## config.mk

```make
export PLATFORM = ihp-sg13g2
export DESIGN_NAME = tdc_therm_decoder
export DESIGN_NICKNAME = d
export VERILOG_FILES = /design/src/rtl/tdc_therm_decoder.sv
export SDC_FILE = /design/constraint.sdc
export NUM_CORES = 1
export LEC_CHECK = 0
export BUFFER_PORTS_ARGS = -buffer_cell sg13g2_buf_4
export CAP_MARGIN = 25
export CORE_UTILIZATION = 46
export DETAILED_ROUTE_END_ITERATION = 12
export PLACE_DENSITY_LB_ADDON = 0.05
export SLEW_MARGIN = 10
export SYNTH_ARGS = -nofsm -noshare
export SYNTH_HDL_FRONTEND = slang
export SYNTH_SLANG_ARGS = --single-unit
export TNS_END_PERCENT = 100
```

## constraint.sdc

```tcl
create_clock -name clk -period 3.19 [get_ports clk]
set_input_delay 0.319 -clock clk [delete_from_list [all_inputs] [get_ports clk]]
set_output_delay 0.319 -clock clk [all_outputs]
set_load 0.05 [all_outputs]
```

## src/rtl/tdc_therm_decoder.sv

```systemverilog
// Carry-chain TDC back end: bubble-filters the registered tap vector, detects the hit edge and
// emits a coarse/fine timestamp through a single-entry valid/ready output register.
module tdc_therm_decoder #(
    parameter int unsigned N        = 16,
    parameter int unsigned COARSE_W = 8,
    parameter int unsigned FINE_W   = $clog2(N + 1)
) (
    input  logic                clk,
    input  logic                sclr,
    input  logic [N-1:0]        chain_q,
    input  logic                ts_ready,
    output logic                ts_valid,
    output logic [COARSE_W-1:0] ts_coarse,
    output logic [FINE_W-1:0]   ts_fine,
    output logic                ts_sat,
    output logic [15:0]         drop_cnt,
    output logic                armed
);
    typedef enum logic [1:0] {StWaitIdle, StArmed, StBusy} state_e;

    logic [COARSE_W-1:0] cnt_q, cnt_d;
    logic [N-1:0]        s1_chain_q, s1_chain_d;
    logic [COARSE_W-1:0] s1_coarse_q, s1_coarse_d;
    logic                s1_vld_q, s1_vld_d;
    logic [N-1:0]        f_q, f_d;
    logic [COARSE_W-1:0] s2_coarse_q, s2_coarse_d;
    logic                s2_vld_q, s2_vld_d;
    state_e              state_q, state_d;
    logic                armed_q, armed_d;
    logic                ts_valid_q, ts_valid_d;
    logic [COARSE_W-1:0] ts_coarse_q, ts_coarse_d;
    logic [FINE_W-1:0]   ts_fine_q, ts_fine_d;
    logic                ts_sat_q, ts_sat_d;
    logic [15:0]         drop_cnt_q, drop_cnt_d;
    logic [FINE_W-1:0]   zeros;
    logic                hit, load;

    // Pipeline front end: S1 capture and S2 majority filter. The valid flags keep the FSM
    // from arming on flushed data until real samples have reached S2.
    always_comb begin
        cnt_d       = cnt_q + COARSE_W'(1);
        s1_chain_d  = chain_q;
        s1_coarse_d = cnt_q;
        s1_vld_d    = 1'b1;
        f_d         = s1_chain_q;
        for (int i = 1; i < int'(N) - 1; i++) begin
            f_d[i] = (s1_chain_q[i-1] & s1_chain_q[i]) | (s1_chain_q[i] & s1_chain_q[i+1]) |
                     (s1_chain_q[i-1] & s1_chain_q[i+1]);
        end
        s2_coarse_d = s1_coarse_q;
        s2_vld_d    = s1_vld_q;
    end

    always_comb begin
        zeros = '0;
        for (int i = 0; i < int'(N); i++) begin
            zeros = zeros + FINE_W'(!f_q[i]);
        end
    end

    always_comb begin
        hit     = 1'b0;
        state_d = state_q;
        unique case (state_q)
            StWaitIdle: if (s2_vld_q && (&f_q)) state_d = StArmed;
            StArmed: begin
                if (s2_vld_q && !f_q[0]) begin
                    hit     = 1'b1;
                    state_d = StBusy;
                end
            end
            StBusy:     if (s2_vld_q && (&f_q)) state_d = StArmed;
            default:    state_d = StWaitIdle;
        endcase
        armed_d = (state_d == StArmed);

        // A capture may reuse the slot in the same cycle its previous contents transfer out.
        load        = hit && (!ts_valid_q || ts_ready);
        ts_valid_d  = load ? 1'b1 : (ts_ready ? 1'b0 : ts_valid_q);
        ts_coarse_d = load ? s2_coarse_q : ts_coarse_q;
        ts_fine_d   = load ? zeros : ts_fine_q;
        ts_sat_d    = load ? (zeros == FINE_W'(N)) : ts_sat_q;
        drop_cnt_d  = drop_cnt_q;
        if (hit && !load && (drop_cnt_q != 16'hFFFF)) drop_cnt_d = drop_cnt_q + 16'd1;
    end

    always_ff @(posedge clk) begin
        if (sclr) begin
            cnt_q       <= '0;
            s1_chain_q  <= '1;
            s1_coarse_q <= '0;
            s1_vld_q    <= 1'b0;
            f_q         <= '1;
            s2_coarse_q <= '0;
            s2_vld_q    <= 1'b0;
            state_q     <= StWaitIdle;
            armed_q     <= 1'b0;
            ts_valid_q  <= 1'b0;
            ts_coarse_q <= '0;
            ts_fine_q   <= '0;
            ts_sat_q    <= 1'b0;
            drop_cnt_q  <= '0;
        end else begin
            cnt_q       <= cnt_d;
            s1_chain_q  <= s1_chain_d;
            s1_coarse_q <= s1_coarse_d;
            s1_vld_q    <= s1_vld_d;
            f_q         <= f_d;
            s2_coarse_q <= s2_coarse_d;
            s2_vld_q    <= s2_vld_d;
            state_q     <= state_d;
            armed_q     <= armed_d;
            ts_valid_q  <= ts_valid_d;
            ts_coarse_q <= ts_coarse_d;
            ts_fine_q   <= ts_fine_d;
            ts_sat_q    <= ts_sat_d;
            drop_cnt_q  <= drop_cnt_d;
        end
    end

    assign ts_valid  = ts_valid_q;
    assign ts_coarse = ts_coarse_q;
    assign ts_fine   = ts_fine_q;
    assign ts_sat    = ts_sat_q;
    assign drop_cnt  = drop_cnt_q;
    assign armed     = armed_q;

endmodule

```

Yosys cells after proc, flatten, opt, wreduce, memory -nomap -nowiden --
Cells that the tools add are included.
Storage, ports and cells: flip-flop bits (word level) 92, output and inout bits 32, logic and storage cells 129
Operators by class: bitwise logic cells 57, add/sub/neg operators 17, muxes and demuxes 8, equal/unequal tests 5, reductions and logical operators 28
Operator list (number):
- 5-bit by 1-bit adder with 5-bit output | 11
- 1-bit AND | 29
- 1-bit OR | 28
- 1-bit logical NOT | 18
- 16-bit by 1-bit adder with 16-bit output (second input constant) | 1
- 16-bit != test (second input constant) | 1
- 16-bit AND reduction | 1
- 8-bit by 1-bit adder with 8-bit output (second input constant) | 1
- 4-bit by 1-bit adder with 5-bit output | 1
- 5-bit equality test (second input constant) | 1
- 1-bit logical AND | 5
- 1-bit 2-to-1 mux | 5
- 3-bit by 1-bit adder with 4-bit output | 1
- 2-bit by 1-bit equality test with 1-bit output (second input constant) | 2
- 2-bit 2-to-1 mux | 2
- 2-bit case mux with 2 select lines | 1
- 2-bit by 1-bit adder with 3-bit output | 1
- 1-bit by 1-bit adder with 2-bit output | 1
- 2-bit equality test (second input constant) | 1
- 2-bit logical NOT | 1
- 2-bit nonzero test | 1
- 2-bit OR reduction | 1
- 1-bit logical OR | 1

Logic depth before layout (Yosys ltp) --
Gate-level depths: netlist of the first run.
word-level depth 17, depth in mapped cells 11

Worst setup path before layout of the first run --
OpenSTA, ideal clock, no wires.
path kind reg2reg, start register state_q[0], end register drop_cnt_q[12] (netlist: drop_cnt[12]), cell stages (with the launch flop) 10, path slack 1469 ps, data arrival time 1599 ps, required time 3068 ps, cell sequence dfrbpq_1 -> nand3b_1 -> nor2_1 -> and2_1 -> nor2b_1 -> and2_1 -> nor2b_1 -> nand3_1 -> xor2_1 -> nor2_1
On the way: word-level cells in the longest chain between the ends 6
RTL lines:
- start, declared | line 28 | state_e state_q, state_d;
- start signal, assigned | line 96 | state_q <= StWaitIdle;
- start signal, assigned | line 111 | state_q <= state_d;
- 2-bit by 1-bit equality test with 1-bit output * | line 64 | unique case (state_q)
- 1-bit 2-to-1 mux * | line 64
- 1-bit logical AND | line 78 | load = hit && (!ts_valid_q || ts_ready);
- 1-bit logical NOT | line 84 | if (hit && !load && (drop_cnt_q != 16'hFFFF)) drop_cnt_d = drop_cnt_q + 16'd1;
- 1-bit logical AND * (2 in a row) | line 84
- end signal, assigned | line 117 | drop_cnt_q <= drop_cnt_d;
- end, declared | line 34 | logic [15:0] drop_cnt_q, drop_cnt_d;
Every way passes the cells marked *; elsewhere a longest branch is shown, timed or not. A chain may end at the register's enable or synchronous reset.

Worst setup path in the final report of the first run --
start register s2_vld_q, end register drop_cnt_q[12] (netlist: drop_cnt[12])
On the way: word-level cells in the longest chain between the ends 7
RTL lines:
- start, declared | line 27 | logic s2_vld_q, s2_vld_d;
- start signal, assigned | line 110 | s2_vld_q <= s2_vld_d;
- 1-bit logical AND * | line 67 | if (s2_vld_q && !f_q[0]) begin
- 1-bit 2-to-1 mux * | line 67
- 1-bit 2-to-1 mux * | line 64
- 1-bit logical AND | line 78
- 1-bit logical NOT | line 84
- 1-bit logical AND * (2 in a row) | line 84
Marks and branches as above.

==> run_results.csv, run 1 <==
group,metric,value,unit
yosys,ys_warn_count,1,
min_path,worstHoldStart,"sclr",
worst_setup_path,startpoint,"s2_vld_q",
placement,port_buffers,50,
route,dr.pass1.iters,4,
route,vias,3044,
final_layout,post-route-util,59.2,%
die,start_util,47.8,%
worst_setup_path,slowest_stage,"nor2b_1",
sta,tightest_slew,0.293,ns
worst_setup_path,cp_slowest_stage_delay,0.22,ns
worst_setup_path,rr_endpoint,"drop_cnt[12]",
die,dieArea,27000,um2
worst_setup_path,cp.arrival,2.15,ns
die,core_area,16100,um2
sta,period_needed,1.94,ns
sta,min_period_over_period,60.8,%
worst_setup_path,r2r-start,"s2_vld_q",
status,outcome,"finished with violations",
die,dieWidth,164,um
die,tap_cells,0,
yosys,synthCells,435,
final_layout,n_fill_cell,848,
yosys,syn_area,7700,um2
global_routing,grt_pass1_vias,3135,
worst_setup_path,cp.depth,10,
route,avgRoutedWirePerCell,17.5,um
yosys,yosysTopAreaCellShare,57.2,%
placement,dp_hpwl,8200,um
cts,cts_max_level,4,
route,routed_via_density,5.06,
cts,cts_inserted_buffers,17,
sta,finalClockSkew,0.00356,ns
sta,max_freq,0.515,GHz
cts,cts_sinks,90,
yosys,yosys_register_bits,90,
final_layout,drive_gt1_share,12.0,%
worst_setup_path,endpoint_kind,"register",
status,failed_checks,"fanout limit",
sta,max_slew_margin,88.3,%
placement,place_congestion,0.495,
worst_setup_path,rrSetupSlack,1.25,ns
power_and_ir_drop,p_leak,0.465,uW
worst_setup_path,crit_type,"reg2reg",
run,maxCapViolCount,0,
worst_setup_path,cpMostUsedCell,"nor2b_1",
cts,ctsRootBufferMaster,"buf_4",
worst_setup_path,endpoint,"drop_cnt[12]",
cts,cts_tree,"done",
final_layout,num_antenna_cells,0,
sta,final-setup-viol-count,0,
cts,ctsHoldBuffers,0,
yosys,yosysTopAreaCell,"dfrbpq_1",
worst_setup_path,cp_max_fo,5,
global_routing,antenna_found_initial,0,
die,rows,33,
power_and_ir_drop,irDropWorstVdd,0.00319,V
worst_setup_path,cp.required,3.40,ns
worst_setup_path,crit_buf_inv,0,
min_path,worstHoldPathType,"in2reg",
power_and_ir_drop,powerDensity,244,nW/um2
global_routing,grt_usage,5.64,%
final_layout,layout.nets,616,
cts,ctsResizeCount,0,
route,drt_iter0_markers,128,
sta,fanout_violations,1,
worst_setup_path,crit_path_start_kind,"register",
cts,clk_pin_slew_worst_paths,0.04,ns
worst_setup_path,critPathTopFamily,"simple AND/OR/NAND/NOR gates",
global_routing,gr-total-overflow,0,
cts,clk_latency,0.33,ns
cts,cts_buffer_depth,2,
cts,postCtsSetupBuffers,0,
final_layout,syn2layout_area_growth,23.7,%
sta,maxSlewViolCount,0,
yosys,ys_seq_area_share,57.2,%
yosys,synth.distinct_cells,30,
sta,hold_viol,0,
global_routing,grt_max_degree,17,
worst_setup_path,worstRegToRegCells,10,
sta,setup_tns,0,ns
worst_setup_path,path_cells,"nor2b_1 -> nand3b_1 -> nor2_1 -> and2_1 -> nor2b_1 -> and2_1 -> nor2b_1 -> nand3_1 -> xor2_1 -> nor2_1",
route,wirelength,10500,um
yosys,synth_area_leaders,"dfrbpq_1 (57%), nor2_1 (5.2%), xnor2_1 (4.5%), a21oi_1 (4.1%), nand2_1 (4.0%)",
global_routing,grt_pass1_wl,17800,um
yosys,avgSynthCellArea,17.7,um2
die,die_h,164,um
die,ioPinCount,51,
sta,rsz0062_at_grt,"false",
route,antenna_left,0,
route,drc,0,
[cell usage after synthesis, drive strengths merged]
library cell   n
nor3          11
dfrbpq        90
nand3b         2
o21ai         31
xor2          19
tiehi          1
a21o           4
or4            1
nor2b         20
a21oi         38
nor4           2
xnor2         24
or3            3
nand3         18
nand2         42
and4           2
mux2           4
nand4          5
and3           4
nor2          55
a22oi          2
nand2b         4
a221oi         2
and2          11
buf           13
inv            7
or2           20
[registers in the layout (all words and copies together), names as in the netlist]
signal	count
ts_valid	1
drop_cnt	16
ts_coarse	8
s2_vld_q	1
f_q	16
s1_vld_q	1
s2_coarse_q	8
state_q	2
cnt_q	8
s1_coarse_q	8
ts_fine	5
s1_chain_q	16
[layout make-up]
| type | count | area, um2 | area share (%) |
|---|---|---|---|
| clock inverters | 6 | 32.7 | 0.343 |
| inverters | 7 | 38.1 | 0.400 |
| repair buffers | 67 | 849 | 8.91 |
| multi-input cells | 324 | 3150 | 33.1 |
| clock buffers | 17 | 392 | 4.11 |
| tie cells | 90 | 653 | 6.86 |
| flip-flops and latches | 90 | 4410 | 46.3 |
[worst register-to-register path, stage delays in order, from the launching register on]
cell      delay [ns]
dfrbpq_1        0.18
nor2b_1         0.12
nand3b_1        0.20
nor2_1          0.20
and2_1          0.18
nor2b_1         0.22
and2_1          0.18
nor2b_1         0.20
nand3_1         0.15
xor2_1          0.12
nor2_1          0.05
[layer usage]
metal / wire, um / up-vias / part of all wire [%] / GRT usage, %
Metal1: - / 1769 / - / -
Metal2: 5500 / 1244 / 52 / 13.8
Metal3: 4820 / 31 / 46 / 9.26
Metal4: 176 / 0 / 1.7 / 0
Metal5: 0 / - / 0 / 0
[through the flow]
step	instance area, um2	cells	power, uW	hold WS [ns]	worst slack, ns
3_5_place_dp	9100	578	1680	0.248	1.25
5_1_grt	9530	601	2410	0.119	0.992
4_1_cts	9530	601	2350	0.131	1.23
3_3_place_gp	9100	578	1680	0.248	1.34
6_report	9530	601	2320	0.146	1.25
2_1_floorplan	8350	524	1640	0.246	1.47
[cell families (layout without fill, tap and decap cells)]
| family | Yosys count | in the layout | synth area share [%] |
|---|---|---|---|
| AO/OA/AOI/OAI | 77 | 77 | 9.66 |
| XOR/XNOR | 43 | 43 | 8.10 |
| buffers and inverters | 20 | 97 | 1.72 |
| flip-flops | 90 | 90 | 57.2 |
| multiplexers | 4 | 4 | 0.942 |
| other | 1 | 90 | 0.0942 |
| AND/OR/NAND/NOR | 200 | 200 | 22.2 |
[cells in the final DEF (no fill, tap or decap)]
cell type,synthesis,routed
a21o_1,4,4
a21oi_1,35,35
a21oi_2,3,3
a221oi_1,2,2
a22oi_1,2,2
and2_1,11,11
and3_1,4,4
and4_1,2,2
buf_1,13,17
buf_4,0,51
buf_8,0,16
dfrbpq_1,90,90
inv_1,7,13
mux2_1,4,4
nand2_1,42,42
nand2b_1,4,4
nand3_1,18,18
nand3b_1,2,2
nand4_1,5,5
nor2_1,55,55
nor2b_1,20,20
nor3_1,11,11
nor4_1,1,1
nor4_2,1,1
o21ai_1,31,31
or2_1,20,20
or3_1,2,2
or3_2,1,1
or4_1,1,1
tiehi,1,90
xnor2_1,24,24
xor2_1,19,19
[report_power, final]
part	total [uW]	switching, uW	internal [uW]
registers	1530	15.9	1520
clock network	657	274	383
logic	134	74.9	58.7
total	2320	364	1960
[worst min path at each step]
stage	to	slack, ns	cells after the start
after global placement	s2_coarse_q[2]	0.25	1
after CTS	ts_fine[4]	0.13	2
after floorplan	s2_coarse_q[0]	0.25	1
after detailed placement	s2_coarse_q[4]	0.25	1
final	ts_fine[4]	0.15	2
after global routing	ts_fine[4]	0.12	2
Power figures use the tool's default switching activity.
==> run 2: changes to the inputs <==
==> constraint.sdc (replaced) <==
create_clock -name clk -period 2 [get_ports clk]
set_input_delay 0.2 -clock clk [delete_from_list [all_inputs] [get_ports clk]]
set_output_delay 0.2 -clock clk [all_outputs]
set_load 0.05 [all_outputs]
==> run_results.csv, run 2 (synthesis results as in run 1) <==
group,metric,value,unit
worst_setup_path,rrSetupSlack,0.17,ns
cts,clk_latency,0.33,ns
sta,min_period_over_period,91.7,%
min_path,worstHoldPathType,"in2reg",
worst_setup_path,crit_type,"reg2reg",
die,rows,33,
worst_setup_path,r2r-start,"f_q[0]",
route,dr.pass1.iters,4,
sta,final-setup-viol-count,0,
worst_setup_path,endpoint_kind,"register",
power_and_ir_drop,p_leak,0.459,uW
final_layout,num_antenna_cells,0,
sta,maxSlewViolCount,0,
sta,max_freq,0.545,GHz
min_path,worstHoldStart,"chain_q[5]",
die,ioPinCount,51,
power_and_ir_drop,switchingPower,582,uW
status,failed_checks,"fanout limit",
route,avgRoutedWirePerCell,18.0,um
final_layout,layout.nets,620,
sta,period_needed,1.83,ns
power_and_ir_drop,powerDensity,388,nW/um2
sta,fanout_violations,1,
worst_setup_path,cp_max_fo,6,
global_routing,grt_pass1_wl,18000,um
worst_setup_path,slowest_stage,"xnor2_1",
cts,cts_tree,"done",
sta,setup_tns,0,ns
cts,ctsResizeCount,0,
die,core_area,16100,um2
die,tap_cells,0,
worst_setup_path,cp.required,2.22,ns
route,routed_via_density,5.20,
placement,pre_cts_ws,0.115,ns
route,drt_iter0_markers,163,
worst_setup_path,worstRegToRegCells,11,
min_path,min_to,"s1_chain_q[5]",
global_routing,gr-total-overflow,0,
power_and_ir_drop,power_frac_comb,5.8,%
worst_setup_path,cpMostUsedCell,"xnor2_1",
power_and_ir_drop,p_seq_share,65.9,%
final_layout,drive_gt1_share,12.1,%
sta,finalClockSkew,0.00548,ns
cts,ctsRootBufferMaster,"buf_4",
worst_setup_path,critPathTopFamily,"XOR/XNOR gates",
cts,cts_buffer_depth,2,
route,antenna_left,0,
sta,hold_viol,0,
route,drc,0,
run,maxCapViolCount,0,
global_routing,antenna_found_initial,0,
die,dieWidth,164,um
worst_setup_path,crit_buf_inv,1,
worst_setup_path,cp.depth,11,
global_routing,grt_usage,5.74,%
sta,max_slew_margin,88.2,%
cts,cts_max_level,4,
power_and_ir_drop,power.share.clock,28.3,%
placement,place_congestion,0.487,
die,start_util,47.8,%
placement,port_buffers,50,
worst_setup_path,cp_slowest_stage_delay,0.24,ns
route,wirelength,10900,um
global_routing,grt_max_degree,17,
cts,clk_pin_slew_worst_paths,0.04,ns
power_and_ir_drop,irDropWorstVdd,0.0103,V
die,die_h,164,um
sta,tightest_slew,0.295,ns
power_and_ir_drop,intPower,3120,uW
status,outcome,"finished with violations",
route,vias,3145,
final_layout,post-route-util,59.3,%
worst_setup_path,rr_endpoint,"ts_fine[2]",
final_layout,layout_common_cells,"dfrbpq_1 (90), tiehi (90), nor2_1 (55)",
sta,rsz0062_at_grt,"false",
worst_setup_path,path_cells,"xnor2_1 -> xnor2_1 -> xnor2_1 -> a21o_1 -> a21oi_2 -> buf_1 -> a22oi_1 -> a21oi_1 -> nor4_2 -> xnor2_1 -> a21o_1",
cts,cts_inserted_buffers,17,
power_and_ir_drop,power_switching_share,15.7,%
sta,setup_slack,0.165,ns
worst_setup_path,crit_path_start_kind,"register",
cts,cts_sinks,90,
worst_setup_path,cp.arrival,2.05,ns
min_path,min_path_cells,2,
placement,dp_hpwl,8600,um
global_routing,grt_pass1_vias,3166,
final_layout,syn2layout_area_growth,24.1,%
die,dieArea,27000,um2
## run 2: changes by cell type in the layout (fill, tap and decap cells not counted), sizes merged
cell,previous run,this run
buf,84,88
## run 2: cell type report
type,instances,area (um2)
inverters,7,38.1
multi-input cells,324,3150
repair buffers,71,880
clock buffers,17,392
tie cells,90,653
flip-flops and latches,90,4410
clock inverters,6,32.7
fillers,868,6550
## run 2: how the worst max path moves through the flow
stage / start / to / slack, ns
floorplan: state_q[0] / drop_cnt[12] / 0.28
detailed placement: f_q[1] / ts_fine[3] / 0.11
global route: f_q[0] / ts_fine[3] / 0.005
finish: f_q[0] / ts_fine[2] / 0.17
global placement: f_q[1] / ts_fine[3] / 0.21
CTS: f_q[1] / ts_fine[3] / 0.10
## run 2: timing repair
action,CTS,global route
hold buffers,0,0
endpoints found under the setup margin,0,1
setup buffers,0,2
## run 2: power by group through the flow
stage	logic (uW)	clock network, uW	registers (uW)
5_1_grt	244	1160	2440
4_1_cts	213	1100	2440
6_report	216	1050	2440
2_1_floorplan	161	0	2460
3_3_place_gp	207	0	2460
3_5_place_dp	212	0	2470
## run 2: through the flow
step | cell area [um2] | power [uW] | hold WS [ns] | std cells
2_1_floorplan | 8350 | 2620 | 0.246 | 524
3_3_place_gp | 9120 | 2670 | 0.247 | 580
3_5_place_dp | 9120 | 2680 | 0.248 | 580
4_1_cts | 9540 | 3750 | 0.0266 | 603
5_1_grt | 9560 | 3850 | 0.0133 | 605
6_report | 9560 | 3710 | 0.0446 | 605
## run 2: per-layer routing
layer / wire length [um] / vias to the layer above / global-route usage, %
Metal1: - / 1771 / -
Metal2: 5810 / 1330 / 14.3
Metal3: 4850 / 44 / 9.23
Metal4: 232 / 0 / 0
Metal5: 0 / - / 0
